### config.mk
export PLATFORM = asap7
export DESIGN_NAME = hazard_ctrl
export DESIGN_NICKNAME = d
export VERILOG_FILES = /design/src/rtl/hazard_ctrl_pkg.sv /design/src/rtl/hazard_ctrl_sat_counter.sv /design/src/rtl/hazard_ctrl.sv
export SDC_FILE = /design/constraint.sdc
export NUM_CORES = 1
export LEC_CHECK = 0
export BUFFER_PORTS_ARGS = -buffer_cell BUFx2_ASAP7_75t_R
export CORE_ASPECT_RATIO = 1.5
export CORE_MARGIN = 1
export CORE_UTILIZATION = 45
export CORNER = TC
export CTS_BUF_LIST = BUFx2_ASAP7_75t_R BUFx4_ASAP7_75t_R BUFx8_ASAP7_75t_R
export CTS_CLUSTER_DIAMETER = 8
export DETAILED_ROUTE_END_ITERATION = 12
export PLACE_DENSITY = 0.8
export SKIP_LAST_GASP = 1
export SLEW_MARGIN = 5
export SYNTH_ARGS = -nofsm -noshare
export SYNTH_HDL_FRONTEND = slang
export SYNTH_SLANG_ARGS = --single-unit
export TNS_END_PERCENT = 10
### constraint.sdc
# times in ps, capacitances in fF
create_clock -name clk -period 540 [get_ports clk]
set_input_delay 27 -clock clk [delete_from_list [all_inputs] [get_ports clk]]
set_output_delay 27 -clock clk [all_outputs]
set_load 1 [all_outputs]
### src/rtl/hazard_ctrl_pkg.sv
// Shared definitions for the hazard/stall controller and the pipeline registers
// it drives: FSM encodings, the pipeline NOP opcode and the strobe bundle.
package hazard_ctrl_pkg;

  typedef enum logic [1:0] {
    RUN     = 2'd0,
    MEMWAIT = 2'd1,
    DRAIN   = 2'd2,
    HALTED  = 2'd3
  } hz_state_e;

  localparam logic [6:0] NOP_OP = 7'b0000100;

  typedef struct packed {
    logic stallPc;
    logic stallFd;
    logic stallDx;
    logic flushFd;
    logic flushDx;
    logic stallXm;
  } strobes_t;

  // Canned strobe patterns: freeze everything, insert a D/X bubble, squash F/D+D/X
  localparam strobes_t HOLD_ALL = 6'b111001;
  localparam strobes_t BUBBLE   = 6'b110010;
  localparam strobes_t SQUASH   = 6'b000110;

endpackage

### src/rtl/hazard_ctrl_sat_counter.sv
// Saturating up-counter with synchronous clear; holds at all-ones instead of wrapping.
module sat_counter #(
  parameter int W = 16
) (
  input  logic         clk,
  input  logic         rst_n,
  input  logic         inc,
  input  logic         clear,
  output logic [W-1:0] cnt
);

  always_ff @(posedge clk or negedge rst_n) begin
    if (!rst_n)                cnt <= '0;
    else if (clear)            cnt <= '0;
    else if (inc && cnt != '1) cnt <= cnt + W'(1);
  end

endmodule

### src/rtl/hazard_ctrl.sv
// Pipeline hazard controller: load-use interlock, redirect flush, data-memory
// wait freeze and halt drain, plus a saturating stall-cycle counter.
module hazard_ctrl
  import hazard_ctrl_pkg::*;
#(
  parameter int CNT_W      = 16,
  parameter int HALT_DRAIN = 3
) (
  input  logic             clk,
  input  logic             rst_n,
  input  logic [2:0]       dec_rs,
  input  logic [2:0]       dec_rt,
  input  logic             dec_rs_used,
  input  logic             dec_rt_used,
  input  logic             dx_wr_en,
  input  logic [2:0]       dx_wr_sel,
  input  logic             dx_is_load,
  input  logic             dx_halt,
  input  logic             x_redirect,
  input  logic             mem_busy,
  output logic             stall_pc,
  output logic             stall_fd,
  output logic             stall_dx,
  output logic             flush_fd,
  output logic             flush_dx,
  output logic             stall_xm,
  output logic             halted,
  output logic [CNT_W-1:0] stall_cnt
);

  localparam int DW = (HALT_DRAIN < 1) ? 1 : $clog2(HALT_DRAIN + 1);

  hz_state_e   state, nxtState;
  logic [DW-1:0] drainCnt, drainNxt;
  strobes_t    strb;
  logic        loadUse;

  assign loadUse = dx_is_load & dx_wr_en &
                   ((dec_rs_used & (dec_rs == dx_wr_sel)) |
                    (dec_rt_used & (dec_rt == dx_wr_sel)));

  always_ff @(posedge clk or negedge rst_n) begin
    if (!rst_n) begin
      state    <= RUN;
      drainCnt <= '0;
    end else begin
      state    <= nxtState;
      drainCnt <= drainNxt;
    end
  end

  always_comb begin
    nxtState = state;
    drainNxt = drainCnt;
    strb     = '0;
    unique case (state)
      RUN, MEMWAIT: begin
        if (mem_busy) begin
          // Whole front end frozen; execute keeps presenting any redirect.
          strb     = HOLD_ALL;
          nxtState = MEMWAIT;
        end else begin
          nxtState = RUN;
          if (x_redirect)   strb = SQUASH;
          else if (loadUse) strb = BUBBLE;
          if (dx_halt) begin
            nxtState = DRAIN;
            drainNxt = DW'(HALT_DRAIN);
          end
        end
      end
      DRAIN: begin
        if (mem_busy) begin
          strb = HOLD_ALL;
        end else begin
          strb     = BUBBLE;
          drainNxt = drainCnt - DW'(1);
          if (drainNxt == '0) nxtState = HALTED;
        end
      end
      HALTED: strb = BUBBLE;
      default: nxtState = RUN;
    endcase
  end

  // Strobes read as idle while reset is held, whatever the inputs are doing.
  assign stall_pc = rst_n & strb.stallPc;
  assign stall_fd = rst_n & strb.stallFd;
  assign stall_dx = rst_n & strb.stallDx;
  assign flush_fd = rst_n & strb.flushFd;
  assign flush_dx = rst_n & strb.flushDx;
  assign stall_xm = rst_n & strb.stallXm;
  assign halted   = (state == HALTED);

  sat_counter #(.W(CNT_W)) uStallCnt (
    .clk   (clk),
    .rst_n (rst_n),
    .inc   (stall_pc),
    .clear (1'b0),
    .cnt   (stall_cnt)
  );

endmodule

# Word level (Yosys, flattened, before mapping)
# Cells that the tools add are included.
dict set report totals {
  reg_bits 20
  input_bits 18
  output_inout_bits 23
  wordCells 47
}
dict set report classes {
  n_addsub 2
  eq_ne 10
  muxes 14
  bitwise_logic 11
  n_reduce_logical 7
}
# op n
set ops {}
lappend ops {{two-way mux 6 bit} 3}
lappend ops {{case mux 6 bit (3 select lines)} 1}
lappend ops {{adder 16 x 1 -> 16 bit (second input constant)} 1}
lappend ops {{inequality test 16 bit (second input constant)} 1}
lappend ops {{two-way mux 2 bit} 7}
lappend ops {{AND 1 bit} 10}
lappend ops {{inequality test 2 bit (second input constant)} 4}
lappend ops {{case mux 2 bit (2 select lines)} 2}
lappend ops {{equality test 3 bit} 2}
lappend ops {{equality test 2 bit (second input constant)} 2}
lappend ops {{zero test 2 bit} 2}
lappend ops {{two-way mux 4 bit} 1}
lappend ops {{AND reduction 4 bit} 1}
lappend ops {{AND reduction 3 bit} 1}
lappend ops {{equality test 2 x 1 -> 1 bit (second input constant)} 1}
lappend ops {{nonzero test 2 bit} 1}
lappend ops {{OR reduction 2 bit} 1}
lappend ops {{subtractor 2 x 1 -> 2 bit (second input constant)} 1}
lappend ops {{logical AND 1 bit} 1}
lappend ops {{bitwise OR 1 bit} 1}

# Depth between registers and ports, before layout
# Gate-level depths: netlist of the first run.
dict set report depth {
  depth_word 10
  mapped_depth 8
  mapped_depth_nobuf 6
}

# By module
# From an unflattened synthesis of the first run, not the netlist that was laid out.
dict set report hier_totals {
  hier_cells 140
  hier_area_um2 18.385
}
# module instances cells_per_inst area_each_um2 seq_area_each_um2
set by_module_without_submodules {}
lappend by_module_without_submodules {sat_counter 1 93 12.641 6.065}
lappend by_module_without_submodules {hazard_ctrl 1 47 5.745 1.516}

# Least setup slack after synthesis of the first run
# OpenSTA, ideal clock, no wires.
dict set report synth_path {
  path_type {register to register}
  startpoint {reg uStallCnt.cnt[1]}
  endpoint {reg uStallCnt.cnt[7]}
  setup_ps 25.3
  arrival_time_ps 298.3
  required_ps 514.7
  slack_ps 216.4
  stages_incl_launch_ff 8
  path_buffers 1
  period_less_slack_ps 323.6
  path_cell_list {DFFASRHQNx1 OR4x2 OR4x2 OA21x2 OAI21x1 BUFx6f OR3x1 XNOR2x1}
}
dict set report synth_via {
  elab_chain_cells 2
  elab_cells_between_ends 3
  cone_classes {add/sub (1); eq/ne (1); reduce/logical (1)}
}
# element line_no
set synth_lines {}
lappend synth_lines {{start, declared} hazard_ctrl_sat_counter.sv:9} ;# output logic [W-1:0] cnt
lappend synth_lines {{start signal, assigned} hazard_ctrl_sat_counter.sv:15} ;# else if (inc && cnt != '1) cnt <= cnt + W'(1);
lappend synth_lines {{parallel branches: the longest is 2 deep, another holds adder 16 x 1 -> 16 bit} --}
# Several ways; the timed one is not identified.
# A chain may end at the register's enable or synchronous reset.

# Worst setup path after layout of the first run
dict set report layout_path {
  startpoint {reg uStallCnt.cnt[1]}
  endpoint {reg uStallCnt.cnt[12]}
}
# The elaborated chain is that of the path after synthesis.

==> key figures, run 1 <==
Clocking
  • # resized after CTS: 0
  • Clk buf depth: 2
  • Worst skew pair latency: 48 ps
  • TritonCTS clock tree: done
  • Worst-path clk slew: 36 ps
  • CTS Buf Count: 3
  • CTS root buf: BUFx2
  • H-tree depth: 1
  • Setup Buffers After CTS: 0
  • Num Clock Sinks: 20

Detailed routing
  • Final wirelength: 318 um
  • Drt wl/cell: 1.38 um
  • Via Count: 1208
  • DRC: 0
  • Routed vias/inst: 5.23
  • Starting DRT DRC Count: 19
  • Drt first pass iters: 3
  • Post-route antenna net violation count: 0

STA
  • Slew Limit Fails: 0
  • Slew margin rel.: 67.2%
  • Setup repair after global routing missed its margin: no
  • Final hold violation count: 0
  • Maximum clock rate: 2890 MHz
  • TNS Setup: 0 ps
  • Clk_skew: 4.60 ps
  • Slew @ Worst Pin: 105 ps
  • Final setup viols: 0
  • Final Critical Period: 346 ps
  • Fin crit share: 64.1%

Synthesis
  • Distinct cells, synth: 25
  • Mapped cell area: 17.3 um2
  • Syn avg cell area: 0.148 um2
  • Sequential share of the synthesized area: 43.8%
  • Largest family of logic cells by synthesized area: simple AND/OR/NAND/NOR gates
  • Post-synthesis simple-gate area fraction: 21.0%
  • Compound-Gate Fraction of Synth Area: 11.8%
  • Adder-Cell Fraction of Synth Area: 0%
  • XOR/XNOR share of the synthesized area: 15.3%
  • Synth warnings: 1
  • Synth Instances: 117
  • Number of synthesized register bits: 20

Worst setup path
  • CP cell instances: OR4x2, OR4x2, OA21x2, OAI21x1, OR2x6, XNOR2x1
  • Critical Path Start Type: register
  • Worst EP arrival: 376 ps
  • Crit path capture type: register
  • Worst EP required: 570 ps
  • Slowest CP cell: DFFASRHQNx1
  • CP peak stage delay: 82 ps
  • WS Path Type: register to register
  • Largest delay share family, worst path: simple AND/OR/NAND/NOR gates
  • Most numerous cell on the critical path: OR4x2
  • CP Max Fanout: 13
  • Crit path buf inv count: 0

Cells and area
  • Storage cell area: 7.58 um2
  • Most common cell after layout, fill and taps aside: BUFx2
  • Ant diodes: 0
  • Footprint of the multi-input gates: 8.33 um2
  • Share of cells above drive strength 1: 43.5%
  • Commonest non-fill, non-tap cells in the layout: BUFx2 (45), INVx1 (21), DFFASRHQNx1 (20), TIEHIx1 (20), XNOR2x2 (10)
  • Nets: 196
  • Fill count: 219
  • Synth-to-layout area growth: 30.8%

Place
  • Count of input and output buffers: 40
  • Routability cong.: 0.514
  • DP HPWL: 267 um

Power and ir drop
  • Power per cell area: 6450 nW/um2
  • Peak VDD IR: 2.64 mV
  • Power Total: 0.146 mW
  • Leakage: 16.5 nW

Global routing
  • Number of global-route vias before repair: 1209
  • Gr usage total: 6.14%
  • Largest net degree at the start of global routing: 26
  • First-pass GRT wire length: 530 um
  • Grt ovf: 0

Die
  • Die Area: 67.8 um2
  • Starting Density: 47.3%
  • Core area: 36.6 um2
  • Die Wd: 7.06 um
  • Num rows: 27
  • Die height: 9.60 um
  • Num ports: 41

Status
  • Status: finished, final reports clean

Flow run
  • Max-Cap Viols: 0

Worst hold path
  • Hold Crit Class: primary input to async pin
kinds of logic after synthesis:
group	count (synthesis)
compound gates	18
flops	20
simple gates	36
xor+xnor	16
buf+inv	26
other cells	1
report_power, final:
group | total [mW] | internal, mW | switching [mW]
registers | 0.0659 | 0.0528 | 0.0130
clock network | 0.0206 | 0.00654 | 0.0140
logic | 0.0596 | 0.0322 | 0.0274
total | 0.146 | 0.0916 | 0.0545
synth_stat cells, drive strengths merged:
| cell type | n | share of area (%) |
|---|---|---|
| AND3 | 3 | 1.5 |
| OR4 | 7 | 4.6 |
| NAND2 | 3 | 1.5 |
| TIEHI | 1 | 0.25 |
| OA211 | 2 | 1.3 |
| OR5 | 1 | 0.67 |
| BUF | 5 | 2.5 |
| XNOR2 | 16 | 15 |
| NOR3 | 1 | 0.93 |
| OR2 | 1 | 1.0 |
| AND2 | 5 | 2.5 |
| AOI21 | 1 | 0.67 |
| AO21 | 2 | 1.0 |
| OR3 | 9 | 4.8 |
| AOI22 | 2 | 1.7 |
| DFFASRHQN | 20 | 44 |
| NOR2 | 2 | 1.0 |
| AND4 | 4 | 2.4 |
| OAI21 | 7 | 4.7 |
| OA21 | 4 | 2.4 |
| INV | 21 | 5.3 |
final cells by class:
| cell class | count | area share [%] |
|---|---|---|
| timing repair buffer | 42 | 13.5 |
| inverter | 21 | 4.06 |
| tie | 20 | 3.87 |
| multi-input combinational | 70 | 36.8 |
| sequential | 20 | 33.5 |
| clock buffer | 3 | 0.966 |
| tap | 54 | 6.96 |
| clock inverter | 1 | 0.322 |
registers in the layout, summed over array words and instances (netlist names):
name,cells
uStallCnt.cnt,16
drainCnt,2
state,2
layer usage:
layer	global-route usage (%)	up-vias	routed length (um)
M1	-	474	-
M2	11.0	644	106
M3	12.5	71	158
M4	3.45	19	33
M5	3.26	0	19
M6	0	0	0
M7	0	-	0
final timing paths:
kind	from	end	slack [ps]	cells past startpoint
setup / recovery	uStallCnt.cnt[1]$_DFFE_PN0P_	uStallCnt.cnt[12]$_DFFE_PN0P_	194	6
hold / removal	rst_n	uStallCnt.cnt[3]$_DFFE_PN0P_	2	2
setup reg to reg	uStallCnt.cnt[1]$_DFFE_PN0P_	uStallCnt.cnt[12]$_DFFE_PN0P_	194	6
hold reg to reg	drainCnt[0]$_DFFE_PN0P_	drainCnt[0]$_DFFE_PN0P_	59	1
max in group asynchronous	rst_n	uStallCnt.cnt[15]$_DFFE_PN0P_	508	2
min in group clk	dx_halt	state[1]$_DFFE_PN0P_	14	3
stage by stage:
step                      setup slack, ps  hold slack (ps)  utilization, %  cells  instance area [um2]
after global routing                  184             1.97            61.8    231                 22.6
after detailed placement              198             46.3            60.6    225                 22.2
after global placement                205             45.5            60.6    225                 22.2
after floorplan                       216             5.84               -    136                 18.1
final                                 194             1.67            61.8    231                 22.6
after CTS                             195             2.06            61.8    231                 22.6
timing repair:
item	in CTS	in global routing
hold buffers	2	0
endpoints found under the setup margin	0	0
hold endpoints to repair	21	0
No activity file was read; power rests on OpenSTA's default activity.
==> inputs of run 2 (changes only) <==
PLACE_DENSITY = 0.83   (was 0.8)
clock period = 300 ps   (was 540 ps; I/O delays follow)
==> key figures, run 2 (synthesized netlist as in run 1, its figures left out) <==
Worst setup path
  • Worst EP arrival: 320 ps
  • Worst EP required: 332 ps
  • CP Max Fanout: 7
  • Crit path buf inv count: 0
  • CP peak stage delay: 68 ps
  • WS Path Type: register to register
  • Critical Path Start Type: register
  • Largest delay share family, worst path: simple AND/OR/NAND/NOR gates
  • Crit path capture type: register
  • Most numerous cell on the critical path: OR4x2
  • Slowest CP cell: DFFASRHQNx1
  • CP cell instances: OR4x2, OR4x2, OA21x2, OAI21x1, OR2x6, XNOR2x1

STA
  • Slew Limit Fails: 0
  • WHS: -0.454 ps
  • Setup repair after global routing missed its margin: no
  • Maximum clock rate: 3470 MHz
  • Final hold violation count: 1
  • Slew margin rel.: 78.2%
  • Clk_skew: 3.91 ps
  • Final Critical Period: 288 ps
  • Fin crit share: 96.0%
  • Final setup viols: 0
  • TNS Setup: 0 ps
  • Slew @ Worst Pin: 69.8 ps

Cells and area
  • Ant diodes: 0
  • Register bank with the most flops: uStallCnt.cnt
  • Largest regs: uStallCnt.cnt: 16 flops, drainCnt: 2 flops, state: 2 flops
  • Finished Layout Cells: 243
  • Nets: 208
  • Largest register FFs: 16
  • Synth-to-layout area growth: 37.6%
  • Most common cell after layout, fill and taps aside: BUFx2
  • Commonest non-fill, non-tap cells in the layout: BUFx2 (45), INVx1 (21), DFFASRHQNx1 (20), TIEHIx1 (20), BUFx3 (11)
  • Design Area, Final: 23.8 um2
  • Share of cells above drive strength 1: 46.6%

Status
  • Status: finished with violations
  • Failing checks: hold timing

Place
  • DP HPWL: 276 um
  • Cell Area, Placed: 23.0 um2
  • Routability cong.: 0.505
  • Count of input and output buffers: 40
  • DP Cell Count: 234

Power and ir drop
  • Seq pwr share: 39.1%
  • Sw power: 0.0989 mW
  • Pint: 0.186 mW
  • Combinational Power Share: 44.9%
  • Peak VDD IR: 4.81 mV
  • Power per cell area: 12000 nW/um2
  • Switch share: 34.7%
  • Power Total: 0.285 mW
  • Clock Power Share: 16.0%
  • Leakage: 18.4 nW

Die
  • Num ports: 41
  • Die Wd: 7.06 um
  • Num rows: 27
  • Die height: 9.60 um
  • Starting Density: 47.3%
  • Core area: 36.6 um2
  • Die Area: 67.8 um2

Clocking
  • CTS Buf Count: 3
  • H-tree depth: 1
  • TritonCTS clock tree: done
  • CTS root buf: BUFx2
  • Worst skew pair latency: 46 ps
  • Clk buf depth: 2
  • Num Clock Sinks: 20
  • Worst-path clk slew: 34 ps

Worst hold path
  • Hold Crit Class: primary input to async pin

Detailed routing
  • Drt first pass iters: 2
  • DRC: 0
  • Post-route antenna net violation count: 0
  • Final wirelength: 328 um
  • M4 WL: 27 um
  • Via Count: 1262
  • Routed vias/inst: 5.19
  • Drt wl/cell: 1.35 um
  • M3 wire len: 170 um
  • Starting DRT DRC Count: 13
  • Wl on M2: 110 um

Global routing
  • Number of global-route vias before repair: 1341
  • Largest net degree at the start of global routing: 25
  • Gr usage total: 6.37%
  • First-pass GRT wire length: 563 um
  • Grt ovf: 0

Flow run
  • Max-Cap Viols: 0
==> run 2: cell types whose count changed in the layout (fill, tap and decap cells not counted) <==
| cell | change |
|---|---|
| INVx3 | -1 |
| BUFx8 | +1 |
| BUFx3 | +11 |
| OAI21x1 | +1 |
==> run 2: area by class of cell <==
class                      instances  area, um2
sequential                        20       7.58
clock buffer                       4      0.394
tap                               54       1.57
multi-input combinational         71       8.44
timing repair buffer              53       4.02
inverter                          21      0.919
tie                               20      0.875
fill                             210       12.8
==> run 2: per-layer routing <==
metal,share of wire (%),global-route usage [%]
M7,0,0
M6,0,0
M5,5.8,2.70
M4,8.2,2.65
M3,52,14.0
M2,34,11.6
==> run 2: worst paths after layout <==
check,startpoint,endpoint,slack (ps),cells after the start
min reg2reg,drainCnt[0]$_DFFE_PN0P_,drainCnt[0]$_DFFE_PN0P_,60,1
max in group asynchronous,rst_n,uStallCnt.cnt[0]$_DFFE_PN0P_,274,3
max,uStallCnt.cnt[1]$_DFFE_PN0P_,uStallCnt.cnt[12]$_DFFE_PN0P_,12,6
min,rst_n,uStallCnt.cnt[6]$_DFFE_PN0P_,-0.5,3
min in group clk,dx_halt,state[1]$_DFFE_PN0P_,2,3
max reg2reg,uStallCnt.cnt[1]$_DFFE_PN0P_,uStallCnt.cnt[12]$_DFFE_PN0P_,12,6
==> run 2: worst min-delay path, cell delays in order <==
cell and delay (ps):
BUFx2 13, BUFx2 18, BUFx3 38
==> run 2: what timing repair did <==
item                                    CTS  global route
hold buffers                              2             0
hold endpoints to repair                 23             0
gates resized for setup                   0             0
endpoints found under the setup margin    9             0
setup buffers                             2             0
==> run 2: per-stage QoR <==
step,worst slack (ps),util (%)
6_report,12.0,65.0
5_1_grt,5.06,65.0
4_1_cts,12.0,65.0
3_5_place_dp,-6.30,62.8
3_3_place_gp,2.13,62.8
2_1_floorplan,-23.6,-
==> run 2: power groups by stage <==
| stage | Combinational (mW) | Sequential (mW) | Clock [mW] |
|---|---|---|---|
| floorplan | 0.0770 | 0.117 | 0 |
| global placement | 0.122 | 0.114 | 0 |
| detailed placement | 0.124 | 0.115 | 0 |
| CTS | 0.129 | 0.111 | 0.0456 |
| global route | 0.135 | 0.113 | 0.0480 |
| finish | 0.128 | 0.111 | 0.0455 |
==> inputs of run 3 (changes only) <==
ABC_AREA = 1   (was unset)
GPL_TIMING_DRIVEN = 0   (was unset)
PLACE_DENSITY = 0.8   (was 0.83)
==> key figures, run 3 <==
Status
  • Status: finished, final reports clean

Die
  • Die Wd: 7.93 um
  • Num rows: 32
  • Core area: 50.9 um2
  • Die Area: 86.4 um2
  • Die height: 10.9 um
  • Num ports: 41
  • Starting Density: 46.7%

Place
  • Cell Area, Placed: 29.3 um2
  • DP HPWL: 331 um
  • DP Cell Count: 295
  • Count of input and output buffers: 40
  • Routability cong.: 0.539

Detailed routing
  • Drt wl/cell: 1.29 um
  • M4 WL: 43 um
  • M3 wire len: 219 um
  • Final wirelength: 400 um
  • Via Count: 1558
  • Post-route antenna net violation count: 0
  • Drt first pass iters: 2
  • DRC: 0
  • Starting DRT DRC Count: 39
  • Routed vias/inst: 5.04
  • Wl on M2: 125 um

Synthesis
  • Syn avg cell area: 0.138 um2
  • Primary FF master, synth: DFFASRHQNx1
  • Ys async rst share: 100%
  • Top cells by area, synth: DFFASRHQNx1 (32%), XOR2x2 (12%), NAND2x1 (9.2%)
  • Number of synthesized register bits: 20
  • Synth cell count leaders: INVx1 (27), NAND2x1 (25), DFFASRHQNx1 (20)
  • Synth Instances: 172
  • Largest area contributor in the netlist: DFFASRHQNx1
  • Most numerous cell in the Yosys netlist: INVx1
  • Sequential share of the synthesized area: 31.9%
  • Mapped cell area: 23.7 um2
  • Synth warnings: 1
  • Distinct cells, synth: 22
  • Post-synth top area share: 31.9%

STA
  • Slew @ Worst Pin: 91.4 ps
  • Final hold violation count: 0
  • Slew margin rel.: 71.4%
  • Clk_skew: 4.17 ps
  • Slew Limit Fails: 0
  • WHS: 5.67 ps
  • Setup repair after global routing missed its margin: yes
  • Final Critical Period: 288 ps
  • TNS Setup: 0 ps
  • Final setup viols: 0
  • Maximum clock rate: 3470 MHz
  • Fin crit share: 96.1%

Worst setup path
  • CP Max Fanout: 5
  • Worst EP required: 285 ps
  • Crit path capture type: output port
  • WS Path Type: register to output port
  • Worst EP arrival: 273 ps
  • Critical Path Start Type: register

Clocking
  • Worst skew pair latency: 47 ps
  • TritonCTS clock tree: done
  • # resized after CTS: 0
  • Clk buf depth: 2
  • Worst-path clk slew: 35 ps
  • Num Clock Sinks: 20
  • H-tree depth: 1
  • CTS root buf: BUFx2
  • CTS Buf Count: 3

Cells and area
  • Nets: 264
  • Design Area, Final: 30.5 um2
  • Register bank with the most flops: uStallCnt.cnt
  • Ant diodes: 0
  • Commonest non-fill, non-tap cells in the layout: BUFx2 (50), INVx1 (27), NAND2x1 (25), DFFASRHQNx1 (20), TIEHIx1 (20)
  • Largest regs: uStallCnt.cnt: 16 flops, drainCnt: 2 flops, state: 2 flops
  • Finished Layout Cells: 309
  • Largest register FFs: 16
  • Synth-to-layout area growth: 28.7%
  • Fill count: 287
  • Most common cell after layout, fill and taps aside: BUFx2
  • Share of cells above drive strength 1: 39.2%

Power and ir drop
  • Peak VDD IR: 6.76 mV
  • Leakage: 22.7 nW
  • Power per cell area: 9630 nW/um2

Worst hold path
  • Hold Crit Class: primary input to register

Global routing
  • Grt ovf: 0
  • Number of global-route vias before repair: 1632
  • Gr usage total: 6.30%
  • Largest net degree at the start of global routing: 21
  • First-pass GRT wire length: 701 um

Flow run
  • Max-Cap Viols: 0
-- run 3: changes by cell type in the layout (fill, tap and decap cells not counted), sizes merged, moves of 7 or more --
cell	change
NAND2	+23
XOR2	+18
NOR2	+14
INV	+10
OAI21	+10
XNOR2	-9
NAND3	+8
OR3	-7
OR4	-7
-- run 3: layer usage --
layer	vias up	global-route usage, %	part of all wire [%]
M7	-	0	0
M4	14	3.01	11
M6	0	0	0
M2	831	11.7	31
M1	646	-	-
M5	0	2.10	3.0
M3	67	13.7	55
-- run 3: final timing paths --
check	from	end	slack [ps]	depth (start not counted)
worst max-delay path	state[1]$_DFFE_PN0P_	stall_pc	12	5
worst min-delay path	mem_busy	state[0]$_DFFE_PN0P_	6	4
worst max register to register	uStallCnt.cnt[3]$_DFFE_PN0P_	uStallCnt.cnt[5]$_DFFE_PN0P_	12	7
worst min register to register	uStallCnt.cnt[15]$_DFFE_PN0P_	uStallCnt.cnt[15]$_DFFE_PN0P_	54	1
max in group asynchronous	rst_n	state[1]$_DFFE_PN0P_	254	3
min in group asynchronous	rst_n	uStallCnt.cnt[6]$_DFFE_PN0P_	15	3
-- run 3: cell families (layout without fill, tap and decap cells) --
logic type / count (synthesis) / count (layout) / share of synthesized area, %
AO/OA/AOI/OAI: 27 / 27 / 12.9
XOR/XNOR: 25 / 25 / 16.9
buffers and inverters: 36 / 90 / 8.42
flip-flops: 20 / 20 / 31.9
other: 1 / 20 / 0.184
AND/OR/NAND/NOR: 63 / 63 / 29.7
-- run 3: what timing repair did --
item	4_1_cts	5_1_grt
pin swaps	0	1
setup buffers	2	3
setup endpoints to repair	12	13
cloned	0	0
hold buffers	5	0
hold endpoints to repair	22	0
-- run 3: area by class of cell --
type / count / area, um2 / share of cell area, %
Clock buffer: 4 / 0.394 / 1.29
Buffer: 5 / 0.583 / 1.91
Sequential cell: 20 / 7.58 / 24.8
Tie cell: 20 / 0.875 / 2.86
Multi-Input combinational cell: 115 / 14.1 / 46.2
Timing Repair Buffer: 50 / 3.72 / 12.2
Tap cell: 64 / 1.87 / 6.11
Inverter: 31 / 1.41 / 4.63
-- run 3: per-stage QoR --
stage	total power [mW]	worst slack, ps	util [%]
after floorplan	0.212	13.8	-
after global placement	0.243	-6.80	57.7
after detailed placement	0.245	-11.2	57.7
after CTS	0.296	1.60	59.5
after global routing	0.306	-0.166	60.1
final	0.294	11.6	60.1
-- run 3: where the power goes --
group / total (mW) / switching [mW] / internal (mW)
logic: 0.144 / 0.0722 / 0.0721
clock network: 0.0461 / 0.0246 / 0.0215
registers: 0.104 / 0.0174 / 0.0863
-- run 3: worst max-delay path, cell delays in order (launching register included) --
cell	delay [ps]
DFFASRHQNx1	79
INVx1	30
NOR2x1	29
AOI21x1	40
BUFx2	30
BUFx2	18
